==> src/rtl/pipeline_hazard_pkg.sv <==
// rtl/pipeline_hazard_pkg.sv - shared types, field positions and match helper for the hazard controller
package pipeline_hazard_pkg;

  typedef enum logic [1:0] {
    RUN      = 2'd0,
    STALL    = 2'd1,
    MEM_WAIT = 2'd2
  } state_t;

  localparam int RT_LSB = 0;
  localparam int RN_LSB = 5;
  localparam int RM_LSB = 16;
  localparam int REG_W  = 5;

  localparam logic [REG_W-1:0] ZERO_REG_DEF = 5'd31;

  // XZR never carries a value worth waiting for
  function automatic logic reg_match(input logic [REG_W-1:0] dest,
                                     input logic [REG_W-1:0] src,
                                     input logic             used,
                                     input logic [REG_W-1:0] zero_reg);
    return used && (dest == src) && (dest != zero_reg);
  endfunction

endpackage

==> src/rtl/pipeline_hazard_ctrl_depth.sv <==
// rtl/pipeline_hazard_ctrl_depth.sv - combinational load-use hazard depth (bubbles needed: 0, 1 or 2)
module hazard_depth_calc
  import pipeline_hazard_pkg::*;
#(
  parameter logic [REG_W-1:0] ZERO_REG = ZERO_REG_DEF
) (
  input  logic [31:0] id_instr,
  input  logic [31:0] ex_instr,
  input  logic [31:0] mem_instr,
  input  logic        id_is_cbz,
  input  logic        id_uses_rn,
  input  logic        id_uses_rm,
  input  logic        ex_mem_read,
  input  logic        mem_mem_read,
  output logic [1:0]  depth
);

  logic [REG_W-1:0] id_rt, id_rn, id_rm, ex_dest, mem_dest;
  logic             cbz_on_ex_load, cbz_on_mem_load, alu_on_ex_load;
  logic             unused_bits;

  assign id_rt    = id_instr[RT_LSB +: REG_W];
  assign id_rn    = id_instr[RN_LSB +: REG_W];
  assign id_rm    = id_instr[RM_LSB +: REG_W];
  assign ex_dest  = ex_instr[RT_LSB +: REG_W];
  assign mem_dest = mem_instr[RT_LSB +: REG_W];

  assign unused_bits = ^{id_instr[31:21], id_instr[15:10], ex_instr[31:5], mem_instr[31:5]};

  // CBZ resolves in ID, so it needs the loaded value one stage earlier than the ALU does
  assign cbz_on_ex_load  = id_is_cbz & ex_mem_read  & reg_match(ex_dest,  id_rt, 1'b1, ZERO_REG);
  assign cbz_on_mem_load = id_is_cbz & mem_mem_read & reg_match(mem_dest, id_rt, 1'b1, ZERO_REG);
  assign alu_on_ex_load  = ex_mem_read & (reg_match(ex_dest, id_rn, id_uses_rn, ZERO_REG) |
                                          reg_match(ex_dest, id_rm, id_uses_rm, ZERO_REG));

  always_comb begin
    depth = 2'd0;
    if (cbz_on_ex_load) begin
      depth = 2'd2;
    end else if (cbz_on_mem_load || alu_on_ex_load) begin
      depth = 2'd1;
    end
  end

endmodule

==> src/rtl/pipeline_hazard_ctrl.sv <==
// rtl/pipeline_hazard_ctrl.sv - load-use stall, memory-wait freeze and branch-flush sequencer
// Optional: STALL_STATS_EN adds the saturating stall_cycles counter output.
module pipeline_hazard_ctrl
  import pipeline_hazard_pkg::*;
#(
  parameter logic [REG_W-1:0] ZERO_REG    = ZERO_REG_DEF,
  parameter int               MEM_TIMEOUT = 64,
  parameter int               CNT_W       = 32
) (
  input  logic        clk,
  input  logic        reset,
  input  logic [31:0] id_instr,
  input  logic [31:0] ex_instr,
  input  logic [31:0] mem_instr,
  input  logic        id_is_cbz,
  input  logic        id_uses_rn,
  input  logic        id_uses_rm,
  input  logic        ex_mem_read,
  input  logic        mem_mem_read,
  input  logic        mem_access,
  input  logic        mem_ready,
  input  logic        id_branch_taken,
  output logic        pc_write_en,
  output logic        if_id_write_en,
  output logic        if_id_flush,
  output logic        id_ex_bubble,
  output logic        pipe_freeze,
  output logic        mem_timeout
`ifdef STALL_STATS_EN
  ,
  output logic [CNT_W-1:0] stall_cycles
`endif
);

  localparam int WAIT_W = $clog2(MEM_TIMEOUT) + 1;
  localparam logic [WAIT_W-1:0] WAIT_LAST = WAIT_W'(MEM_TIMEOUT - 1);

  state_t            state, state_nxt, ret_state, ret_state_nxt;
  logic [1:0]        stall_cnt, stall_cnt_nxt;
  logic [WAIT_W-1:0] wait_cnt, wait_cnt_nxt;
  logic [1:0]        depth;
  logic              mem_busy;
  logic              timeout_q, timeout_hit;

  hazard_depth_calc #(
    .ZERO_REG(ZERO_REG)
  ) u_depth (
    .id_instr    (id_instr),
    .ex_instr    (ex_instr),
    .mem_instr   (mem_instr),
    .id_is_cbz   (id_is_cbz),
    .id_uses_rn  (id_uses_rn),
    .id_uses_rm  (id_uses_rm),
    .ex_mem_read (ex_mem_read),
    .mem_mem_read(mem_mem_read),
    .depth       (depth)
  );

  assign mem_busy    = mem_access & ~mem_ready;
  assign timeout_hit = (state == MEM_WAIT) && (wait_cnt == WAIT_LAST);
  assign mem_timeout = timeout_q | timeout_hit;

  always_comb begin
    pc_write_en    = 1'b1;
    if_id_write_en = 1'b1;
    if_id_flush    = 1'b0;
    id_ex_bubble   = 1'b0;
    pipe_freeze    = 1'b0;
    state_nxt      = state;
    ret_state_nxt  = ret_state;
    stall_cnt_nxt  = stall_cnt;
    wait_cnt_nxt   = wait_cnt;

    case (state)
      RUN: begin
        if (mem_busy) begin
          pipe_freeze    = 1'b1;
          pc_write_en    = 1'b0;
          if_id_write_en = 1'b0;
          ret_state_nxt  = RUN;
          state_nxt      = MEM_WAIT;
        end else if (depth != 2'd0) begin
          pc_write_en    = 1'b0;
          if_id_write_en = 1'b0;
          id_ex_bubble   = 1'b1;
          stall_cnt_nxt  = depth - 2'd1;
          state_nxt      = (depth == 2'd2) ? STALL : RUN;
        end else begin
          if_id_flush = id_branch_taken;
        end
      end

      // the branch is still being resolved on stale data here, so no flush
      STALL: begin
        if (mem_busy) begin
          pipe_freeze    = 1'b1;
          pc_write_en    = 1'b0;
          if_id_write_en = 1'b0;
          ret_state_nxt  = STALL;
          state_nxt      = MEM_WAIT;
        end else begin
          pc_write_en    = 1'b0;
          if_id_write_en = 1'b0;
          id_ex_bubble   = 1'b1;
          stall_cnt_nxt  = (stall_cnt == 2'd0) ? 2'd0 : stall_cnt - 2'd1;
          if (stall_cnt <= 2'd1) begin
            state_nxt = RUN;
          end
        end
      end

      // the ready cycle is still frozen: the access retires as the pipe advances
      MEM_WAIT: begin
        pipe_freeze    = 1'b1;
        pc_write_en    = 1'b0;
        if_id_write_en = 1'b0;
        if (mem_ready) begin
          wait_cnt_nxt = '0;
          state_nxt    = ret_state;
        end else if (wait_cnt != WAIT_LAST) begin
          wait_cnt_nxt = wait_cnt + 1'b1;
        end
      end

      default: begin
        state_nxt = RUN;
      end
    endcase
  end

  always_ff @(posedge clk) begin
    if (!reset) begin
      state     <= RUN;
      ret_state <= RUN;
      stall_cnt <= 2'd0;
      wait_cnt  <= '0;
      timeout_q <= 1'b0;
    end else begin
      state     <= state_nxt;
      ret_state <= ret_state_nxt;
      stall_cnt <= stall_cnt_nxt;
      wait_cnt  <= wait_cnt_nxt;
      if (timeout_hit) begin
        timeout_q <= 1'b1;
      end
    end
  end

`ifdef STALL_STATS_EN
  always_ff @(posedge clk) begin
    if (!reset) begin
      stall_cycles <= '0;
    end else if (id_ex_bubble && (stall_cycles != {CNT_W{1'b1}})) begin
      stall_cycles <= stall_cycles + 1'b1;
    end
  end
`endif

endmodule

==> config.mk <==
export PLATFORM = asap7
export DESIGN_NAME = pipeline_hazard_ctrl
export DESIGN_NICKNAME = d
export VERILOG_FILES = /design/src/rtl/pipeline_hazard_pkg.sv /design/src/rtl/pipeline_hazard_ctrl_depth.sv /design/src/rtl/pipeline_hazard_ctrl.sv
export SDC_FILE = /design/constraint.sdc
export NUM_CORES = 1
export LEC_CHECK = 0
export BUFFER_PORTS_ARGS = -buffer_cell BUFx3_ASAP7_75t_R
export CAP_MARGIN = 20
export CORE_MARGIN = 3
export CORE_UTILIZATION = 36
export CORNER = BC
export CTS_CLUSTER_SIZE = 24
export DETAILED_ROUTE_END_ITERATION = 6
export GPL_ROUTABILITY_DRIVEN = 0
export PLACE_DENSITY = 0.86
export RECOVER_POWER = 25
export SLEW_MARGIN = 40
export SYNTH_ARGS = -nofsm -noshare
export SYNTH_HDL_FRONTEND = slang
export SYNTH_SLANG_ARGS = --single-unit
==> constraint.sdc <==
# times in ps, capacitances in fF
create_clock -name clk -period 186 [get_ports clk]
set_clock_uncertainty 5 [all_clocks]
set_input_delay 37.2 -clock clk [delete_from_list [all_inputs] [get_ports clk]]
set_output_delay 37.2 -clock clk [all_outputs]
set_load 3 [all_outputs]
Word-level counts from Yosys, hierarchy flattened --
Cells that the tools add are included.
Word-level totals: input bits 106, output and inout port bits 6, flip-flop bits (word level) 14, word-level logic and storage cells 87
Operators by class: add/subtract/negate cells 3, magnitude comparators 1, bitwise logic cells 9, eq/ne operators 19, reductions and logical operators 19, mux-type cells 31
Operators with widths (count):
- 2-bit two-way mux | 12
- 5-bit equality test | 4
- 7-bit two-way mux | 2
- 2-bit inequality test, second input constant | 6
- 1-bit two-way mux | 11
- 5-bit inequality test, second input constant | 2
- 2-bit case mux with 2 select lines | 2
- 7-bit by 1-bit adder with 7-bit output, second input constant | 1
- 7-bit by 6-bit equality test with 1-bit output, second input constant | 1
- 1-bit logical AND | 7
- 7-bit by 6-bit inequality test with 1-bit output, second input constant | 1
- 1-bit AND | 6
- 3-bit inequality test, second input constant | 2
- 1-bit case mux with 2 select lines | 3
- 2-bit case mux with 3 select lines | 1
- 3-bit AND reduction | 2
- 2-bit nonzero test | 3
- 2-bit equality test, second input constant | 2
- 2-bit logical NOT | 2
- 4-bit AND reduction | 1
- 2-bit OR reduction | 2
- 2-bit by 1-bit subtractor with 2-bit output, second input constant | 2
- 2-bit by 1-bit equality test with 1-bit output, second input constant | 1
- 2-bit by 1-bit <= comparator with 1-bit output, second input constant | 1
- 4 further kinds | 5

Depth between registers and ports, before layout --
Gate-level depths: netlist (run 1).
depth in word-level cells 13, depth in mapped cells 7, depth with buffers taken out 6

Hierarchy --
A second synthesis (run 1) with hierarchy kept.
Unflattened totals: cells, all modules 126, area total of the unflattened synthesis 15.921 µm²
By module, submodules not included:
- pipeline_hazard_ctrl | cells an instance 87, seq. area each 3.791 µm², area each 10.950 µm², instances 1
- hazard_depth_calc | cells an instance 39, seq. area each 0.000 µm², area each 4.972 µm², instances 1

Least setup slack after synthesis (run 1) --
No wires, ideal clock.
path kind in2out, from input port ex_instr[4], to output port pc_write_en, required time 143.8 ps, path buffers 1, stages 7, setup slack -33.1 ps, arrival 176.9 ps, path through XNOR2x2 -> AND4x1 -> AO32x1 -> AOI211x1 -> AND3x1 -> AO21x1 -> BUFx2
On the way: longest elaborated chain between the ends 12, elaborated cells between the ends (all ways) 19, those cells by class eq/ne: 4; mux: 5; bitwise: 3; reduce/logical: 7
RTL lines:
- from (decl) | line pipeline_hazard_ctrl.sv:13 | input logic [31:0] ex_instr,
- 5-bit equality test | line pipeline_hazard_pkg.sv:22 | return used && (dest == src) && (dest != zero_reg);
- 1-bit logical AND (2 in a row) | line pipeline_hazard_pkg.sv:22
- 1-bit bitwise OR | line pipeline_hazard_ctrl_depth.sv:33 | assign alu_on_ex_load = ex_mem_read & (reg_match(ex_dest, id_rn, id_uses_rn, ZERO_REG) |
- 1-bit AND | line pipeline_hazard_ctrl_depth.sv:33
- 1-bit logical OR | line pipeline_hazard_ctrl_depth.sv:40 | end else if (cbz_on_mem_load || alu_on_ex_load) begin
- 1-bit two-way mux | line pipeline_hazard_ctrl_depth.sv:40
- 2-bit two-way mux (*) | line pipeline_hazard_ctrl_depth.sv:38 | if (cbz_on_ex_load) begin
- 2-bit nonzero test (*) | line pipeline_hazard_ctrl.sv:82 | end else if (depth != 2'd0) begin
- 1-bit two-way mux (*) (2 in a row)
- 1-bit case mux with 2 select lines (*)
- to (decl) | line pipeline_hazard_ctrl.sv:23 | output logic pc_write_en,
Every way passes the cells marked *; elsewhere a longest branch is shown, timed or not.

Worst setup path after layout (run 1) --
from input port ex_instr[2], to output port if_id_write_en
On the way: longest elaborated chain between the ends 12, elaborated cells between the ends (all ways) 19, those cells by class eq/ne: 4; mux: 5; bitwise: 3; reduce/logical: 7
RTL lines:
- 5-bit equality test | line pipeline_hazard_pkg.sv:22
- 1-bit logical AND (2 in a row) | line pipeline_hazard_pkg.sv:22
- 1-bit bitwise OR | line pipeline_hazard_ctrl_depth.sv:33
- 1-bit AND | line pipeline_hazard_ctrl_depth.sv:33
- 1-bit logical OR | line pipeline_hazard_ctrl_depth.sv:40
- 1-bit two-way mux | line pipeline_hazard_ctrl_depth.sv:40
- 2-bit two-way mux (*) | line pipeline_hazard_ctrl_depth.sv:38
- 2-bit nonzero test (*) | line pipeline_hazard_ctrl.sv:82
- 1-bit two-way mux (*) | line pipeline_hazard_ctrl.sv:82
- 1-bit two-way mux (*) | line pipeline_hazard_ctrl.sv:76 | if (mem_busy) begin
- 1-bit case mux with 2 select lines (*) | line pipeline_hazard_ctrl.sv:74 | case (state)
- to (decl) | line pipeline_hazard_ctrl.sv:24 | output logic if_id_write_en,
Marks and branches as above.

==> impl_metrics.yaml, run 1 <==
power:
  power_switching_uw: 80.56
  total_power_uw: 294.2
  clock_power_share_pct: 21.6
  p_seq_share_pct: 37.0
  p_per_area_nw_per_um2: 12200
  power_frac_comb_pct: 41.3
  vdd_drop_max_mv: 3.327
  p_sw_share_pct: 27.38
  leakage_uw: 0.01845
  p_int_uw: 213.6
clocking:
  cts_tree: "done"
  htreeDepth: 1
  clk_latency_ps: 31
  cts-root-buf: "BUFx2"
  path_clk_slew_ps: 18
  cts_buffers: 3
  holdBufCountCts: 0
  cts_sinks: 13
  clockBufferDepth: 2
die:
  pin_count: 112
  start_util_pct: 38.88
  die_y_um: 12.65
  fp.dieArea_sq_um: 159.9
  num_rows: 23
  core-area_sq_um: 40.91
  chipWidth_um: 12.65
route:
  firstDrtPassIters: 2
  drtIter0Drc: 15
  wl_per_cell_um: 1.929
  drtAntennaViolNets: 0
  route.layer.m2.wl_um: 118
  wl_m4_um: 135
  vias_per_cell: 5.790
  wl_m3_um: 195
  vias: 1378
  routed_wl_um: 459
  drcViolationCount: 0
  top_layer: "M5"
flow_run:
  drv_cap: 0
min_path:
  holdPathEnd: "wait_cnt[5]$_SDFFE_PN0P_"
  hp-class: "input port to flop"
  holdCritStartpoint: "reset"
  min_delay_path_depth: 2
critical_path:
  rr_startpoint: "wait_cnt[4]$_SDFFE_PN0P_"
  required_ps: 144
  r2r_end: "wait_cnt[1]$_SDFFE_PN0P_"
  crit_arrival_ps: 181
  start_kind: "input port"
  crit_path_end_kind: "output port"
  r2r_slack_ps: -3
  r2r_cells: 7
  path_max_fanout: 4
  worstSetupPathType: "input port to output port"
logic_synthesis:
  ys_warn_count: 1
  synth_nets: 236
  yosysSeqAreaShare_pct: 23.83
  ys_ff_latch: 13
  synthCells: 130
  synth_cell_types: 23
  netlist_area_sq_um: 15.91
  syn_avg_cell_area_sq_um: 0.1224
layout:
  drive_gt1_share_pct: 61.98
  n_antenna_cell: 0
  final_cell_area_sq_um: 24.12
  area_growth_pct: 51.60
  fill_cells: 191
  nets: 299
sta:
  drv_slew: 0
  tightest_slew_ps: 42.32
  maxClockFrequency_ghz: 4.490
  layout_min_cycle_time_ps: 222.7
  hold_violations: 0
  setup_viol: 6
  fin_crit_sh_pct: 119.8
  slew_headroom_pct: 86.78
  rsz0062_at_grt: "true"
  layout_setup_ws_ps: -36.74
run_status:
  status: "finished with violations"
  violations: "negative setup slack"
grt:
  gr-total-overflow: 0
  grt_pass1_wl_um: 698
  grt_use_total_pct: 3.421
  first_global_vias: 1407
  grt_max_degree: 14
place:
  io_buffers: 40
  hpwl_um: 390.3
  post-place-ws_ps: -41.25
  placed_area_sq_um: 22.16
worst max path at each step:
stage / slack [ps] / cells past startpoint / to / startpoint
floorplan: -23 / 7 / pc_write_en / ex_instr[4]
global placement: -40 / 8 / if_id_write_en / ex_instr[4]
detailed placement: -41 / 8 / if_id_write_en / ex_instr[4]
CTS: -39 / 8 / if_id_write_en / ex_instr[2]
global route: -41 / 9 / id_ex_bubble / ex_instr[2]
finish: -37 / 8 / if_id_write_en / ex_instr[2]
cells by family (layout without fill, tap and decap cells):
family,count (synthesis),in the layout,share of synthesized area [%]
xor gates and xnor gates,20,20,20.16
DFF,13,13,23.83
and+or+nand+nor,39,39,22.73
AOI/OAI and AO/OA,40,40,27.77
buffers and inverters,18,80,5.500
cell usage after synthesis (all sizes together):
cell	instances	area share (%)
OA211	6	4.4
OAI21	7	5.1
AND2	7	3.8
OR2	2	1.1
OR3	5	2.8
AND5	2	1.5
XOR2	5	5.0
AND4	5	3.2
INV	15	4.1
AOI211	2	2.2
AND3	8	4.4
XNOR2	15	15
OR5	2	1.5
AOI21	2	1.5
DFFHQN	13	24
AO21	7	3.8
BUF	3	1.4
NAND2	5	2.7
NOR2	3	1.6
AO32	3	2.2
OA21	12	7.7
AO22	1	0.82
critical path, stage by stage:
cell and delay [ps]:
BUFx12f 10, XNOR2x2 20, AND4x1 21, AO32x1 22, AOI211x1 15, AND3x1 16, AO21x2 22, BUFx6f 14
registers in the layout, summed over array words and instances (netlist names):
signal and cells:
timeout_q 1, stall_cnt 2, ret_state 1, state 2
wait_cnt 7
power by group through the flow:
stage          sequential [uW]  clock (uW)  combinational [uW]
5_1_grt                    109        67.1                 126
3_5_place_dp               113           0                 109
2_1_floorplan              113           0                65.5
4_1_cts                    109        64.2                 117
3_3_place_gp               113           0                 108
6_report                   109        63.6                 122
placed cells by master (no fill, tap or decap), types with 6 or more instances in the layout:
cell	instances
BUFx3	47
BUFx2	6
AND3x1	8
OA211x2	6
XNOR2x2	15
INVx1	13
OAI21x1	7
BUFx6f	7
AND2x2	6
DFFHQNx1	13
OA21x2	12
metal layers:
| layer | vias up | track usage [%] |
|---|---|---|
| M1 | 585 | - |
| M5 | 0 | 0.6979 |
| M7 | - | 0 |
| M4 | 12 | 5.492 |
| M6 | 0 | 0 |
| M3 | 77 | 6.350 |
| M2 | 704 | 4.588 |
metrics by stage:
step                      setup TNS (ps)  util (%)  std cells  hold WS (ps)
after CTS                         -171.0     57.23        234         18.58
after floorplan                   -49.36         -        130         43.62
after global routing              -191.7     58.95        238         18.08
final                             -167.2     58.95        238         19.60
after detailed placement          -196.5     54.17        228         41.66
after global placement            -188.9     54.17        228         40.24
repair_timing:
action | in CTS | in global routing
pin swaps | 10 | 9
gates cloned | 0 | 0
setup buffers | 2 | 4
setup endpoints to repair | 6 | 8
resized for setup | 18 | 5
layout make-up:
type | count | area, sq um | share of cell area, %
sequential | 13 | 3.791 | 15.72
multi-input combinational | 99 | 11.56 | 47.94
tap | 46 | 1.341 | 5.562
clock buffer | 4 | 0.2916 | 1.209
timing repair buffer | 61 | 6.444 | 26.72
inverter | 15 | 0.6853 | 2.842
Power figures use the tool's default switching activity.
==> inputs of run 2 (changes only) <==
BUFFER_PORTS_ARGS = -buffer_cell BUFx4_ASAP7_75t_R   (was -buffer_cell BUFx3_ASAP7_75t_R)
CAP_MARGIN = not set   (was 20)
==> run 2 against run 1 <==
The run still ends with negative setup slack unresolved. Sequential share of layout area is 0.28 points lower. Clock-buffer cell count did not move. First-iteration DRC count grew to 3.3 times the previous value. Largest power group unchanged.
==> impl_metrics.yaml, run 2 (synthesis results as in run 1) <==
run_status:
  status: "finished with violations"
  violations: "negative setup slack"
die:
  pin_count: 112
  num_rows: 23
  core-area_sq_um: 40.91
  chipWidth_um: 12.65
  fp.dieArea_sq_um: 159.9
  start_util_pct: 38.88
  die_y_um: 12.65
clocking:
  clockBufferDepth: 2
  htreeDepth: 1
  cts-root-buf: "BUFx2"
  path_clk_slew_ps: 18
  cts_buffers: 3
  cts_sinks: 13
  holdBufCountCts: 0
  clk_latency_ps: 31
  cts_tree: "done"
layout:
  fill_cells: 201
  largest_register_ffs: 7
  final_core_util_pct: 60.01
  drive_gt1_share_pct: 61.98
  final_cell_area_sq_um: 24.55
  final_cell_mix: "20 x BUFx3, 16 x BUFx4f, 15 x XNOR2x2"
  area_growth_pct: 54.35
  n_antenna_cell: 0
  reg_top3: "wait_cnt: 7 flops, stall_cnt: 2 flops, state: 2 flops"
  nets: 299
  final_common_cell: "BUFx3"
  top_register: "wait_cnt"
route:
  drcViolationCount: 0
  wl_m4_um: 135
  top_layer: "M5"
  vias: 1397
  firstDrtPassIters: 4
  wl_m3_um: 200
  vias_per_cell: 5.870
  drtAntennaViolNets: 0
  route.layer.m2.wl_um: 119
  drtIter0Drc: 50
  routed_wl_um: 463
  wl_per_cell_um: 1.945
power:
  leakage_uw: 0.01870
  p_per_area_nw_per_um2: 12090
  vdd_drop_max_mv: 3.443
sta:
  rsz0062_at_grt: "true"
  drv_slew: 0
  layout_setup_ws_ps: -38.85
  hold_violations: 0
  maxClockFrequency_ghz: 4.447
  layout_min_cycle_time_ps: 224.8
  setup_viol: 6
  tns_ps: -163.6
  slew_headroom_pct: 87.58
  tightest_slew_ps: 39.74
  fin_crit_sh_pct: 120.9
grt:
  grt_use_total_pct: 3.445
  grt_max_degree: 14
  first_global_vias: 1424
  grt_pass1_wl_um: 703
  gr-total-overflow: 0
critical_path:
  rr_startpoint: "wait_cnt[0]$_SDFFE_PN0P_"
  r2r_cells: 7
  worst-path-buf-inv: 2
  slowest_stage: "AO32x1"
  r2r_slack_ps: -1
  cp-endpoint: "if_id_write_en"
  crit_family: "compound AO/OA/AOI/OAI gates"
  cp.depth: 8
  required_ps: 144
  startpoint: "ex_instr[4]"
  path_max_fanout: 5
  start_kind: "input port"
  path_cells: "BUFx12f > XNOR2x2 > AND4x1 > AO32x1 > AOI211x1 > AND3x1 > AO21x2 > BUFx6f"
  crit_arrival_ps: 183
  crit_path_end_kind: "output port"
  max_stage_delay_ps: 22
  worstSetupPathType: "input port to output port"
  r2r_end: "wait_cnt[1]$_SDFFE_PN0P_"
min_path:
  hp-class: "input port to flop"
place:
  placed_area_sq_um: 22.77
  io_buffers: 40
  hpwl_um: 400.3
  post-place-ws_ps: -51.99
flow_run:
  drv_cap: 0
-- run 2: area by class of cell --
type	instances	area (sq um)	area share (%)
sequential	13	3.791	15.44
inverter	15	0.6853	2.791
clock buffer	4	0.2916	1.188
timing repair buffer	61	6.882	28.03
tap	46	1.341	5.463
multi-input combinational	99	11.56	47.09
-- run 2: what timing repair did --
item / in CTS / in global routing
hold endpoints to repair: 0 / 0
gates resized for setup: 33 / 9
setup buffers: 3 / 4
setup endpoints to repair: 6 / 8
pin swaps: 18 / 13
-- run 2: routing by layer --
| layer | vias up | track usage, % |
|---|---|---|
| M2 | 713 | 4.648 |
| M4 | 11 | 5.614 |
| M5 | 0 | 0.7976 |
| M3 | 88 | 6.238 |
| M1 | 585 | - |
| M6 | 0 | 0 |
| M7 | - | 0 |
-- run 2: through the flow --
step | total power (uW) | hold slack, ps | cells
3_5_place_dp | 226.5 | 39.87 | 229
4_1_cts | 294.9 | 23.60 | 235
6_report | 296.9 | 24.11 | 238
5_1_grt | 305.9 | 22.77 | 238
3_3_place_gp | 225.3 | 40.33 | 229
2_1_floorplan | 178.9 | 43.62 | 130
-- run 2: worst min path at each step --
stage | endpoint | startpoint | cells after the start
4_1_cts | wait_cnt[5]$_SDFFE_PN0P_ | reset | 2
2_1_floorplan | wait_cnt[5]$_SDFFE_PN0P_ | wait_cnt[5]$_SDFFE_PN0P_ | 2
5_1_grt | wait_cnt[2]$_SDFFE_PN0P_ | reset | 2
6_report | wait_cnt[2]$_SDFFE_PN0P_ | reset | 2
3_3_place_gp | timeout_q$_SDFFE_PN0P_ | timeout_q$_SDFFE_PN0P_ | 2
3_5_place_dp | timeout_q$_SDFFE_PN0P_ | timeout_q$_SDFFE_PN0P_ | 2
-- run 2: report_power, final --
part	internal, uW	switching (uW)
registers	108	1.15
logic	79.8	44.5
clock network	28.6	35.1
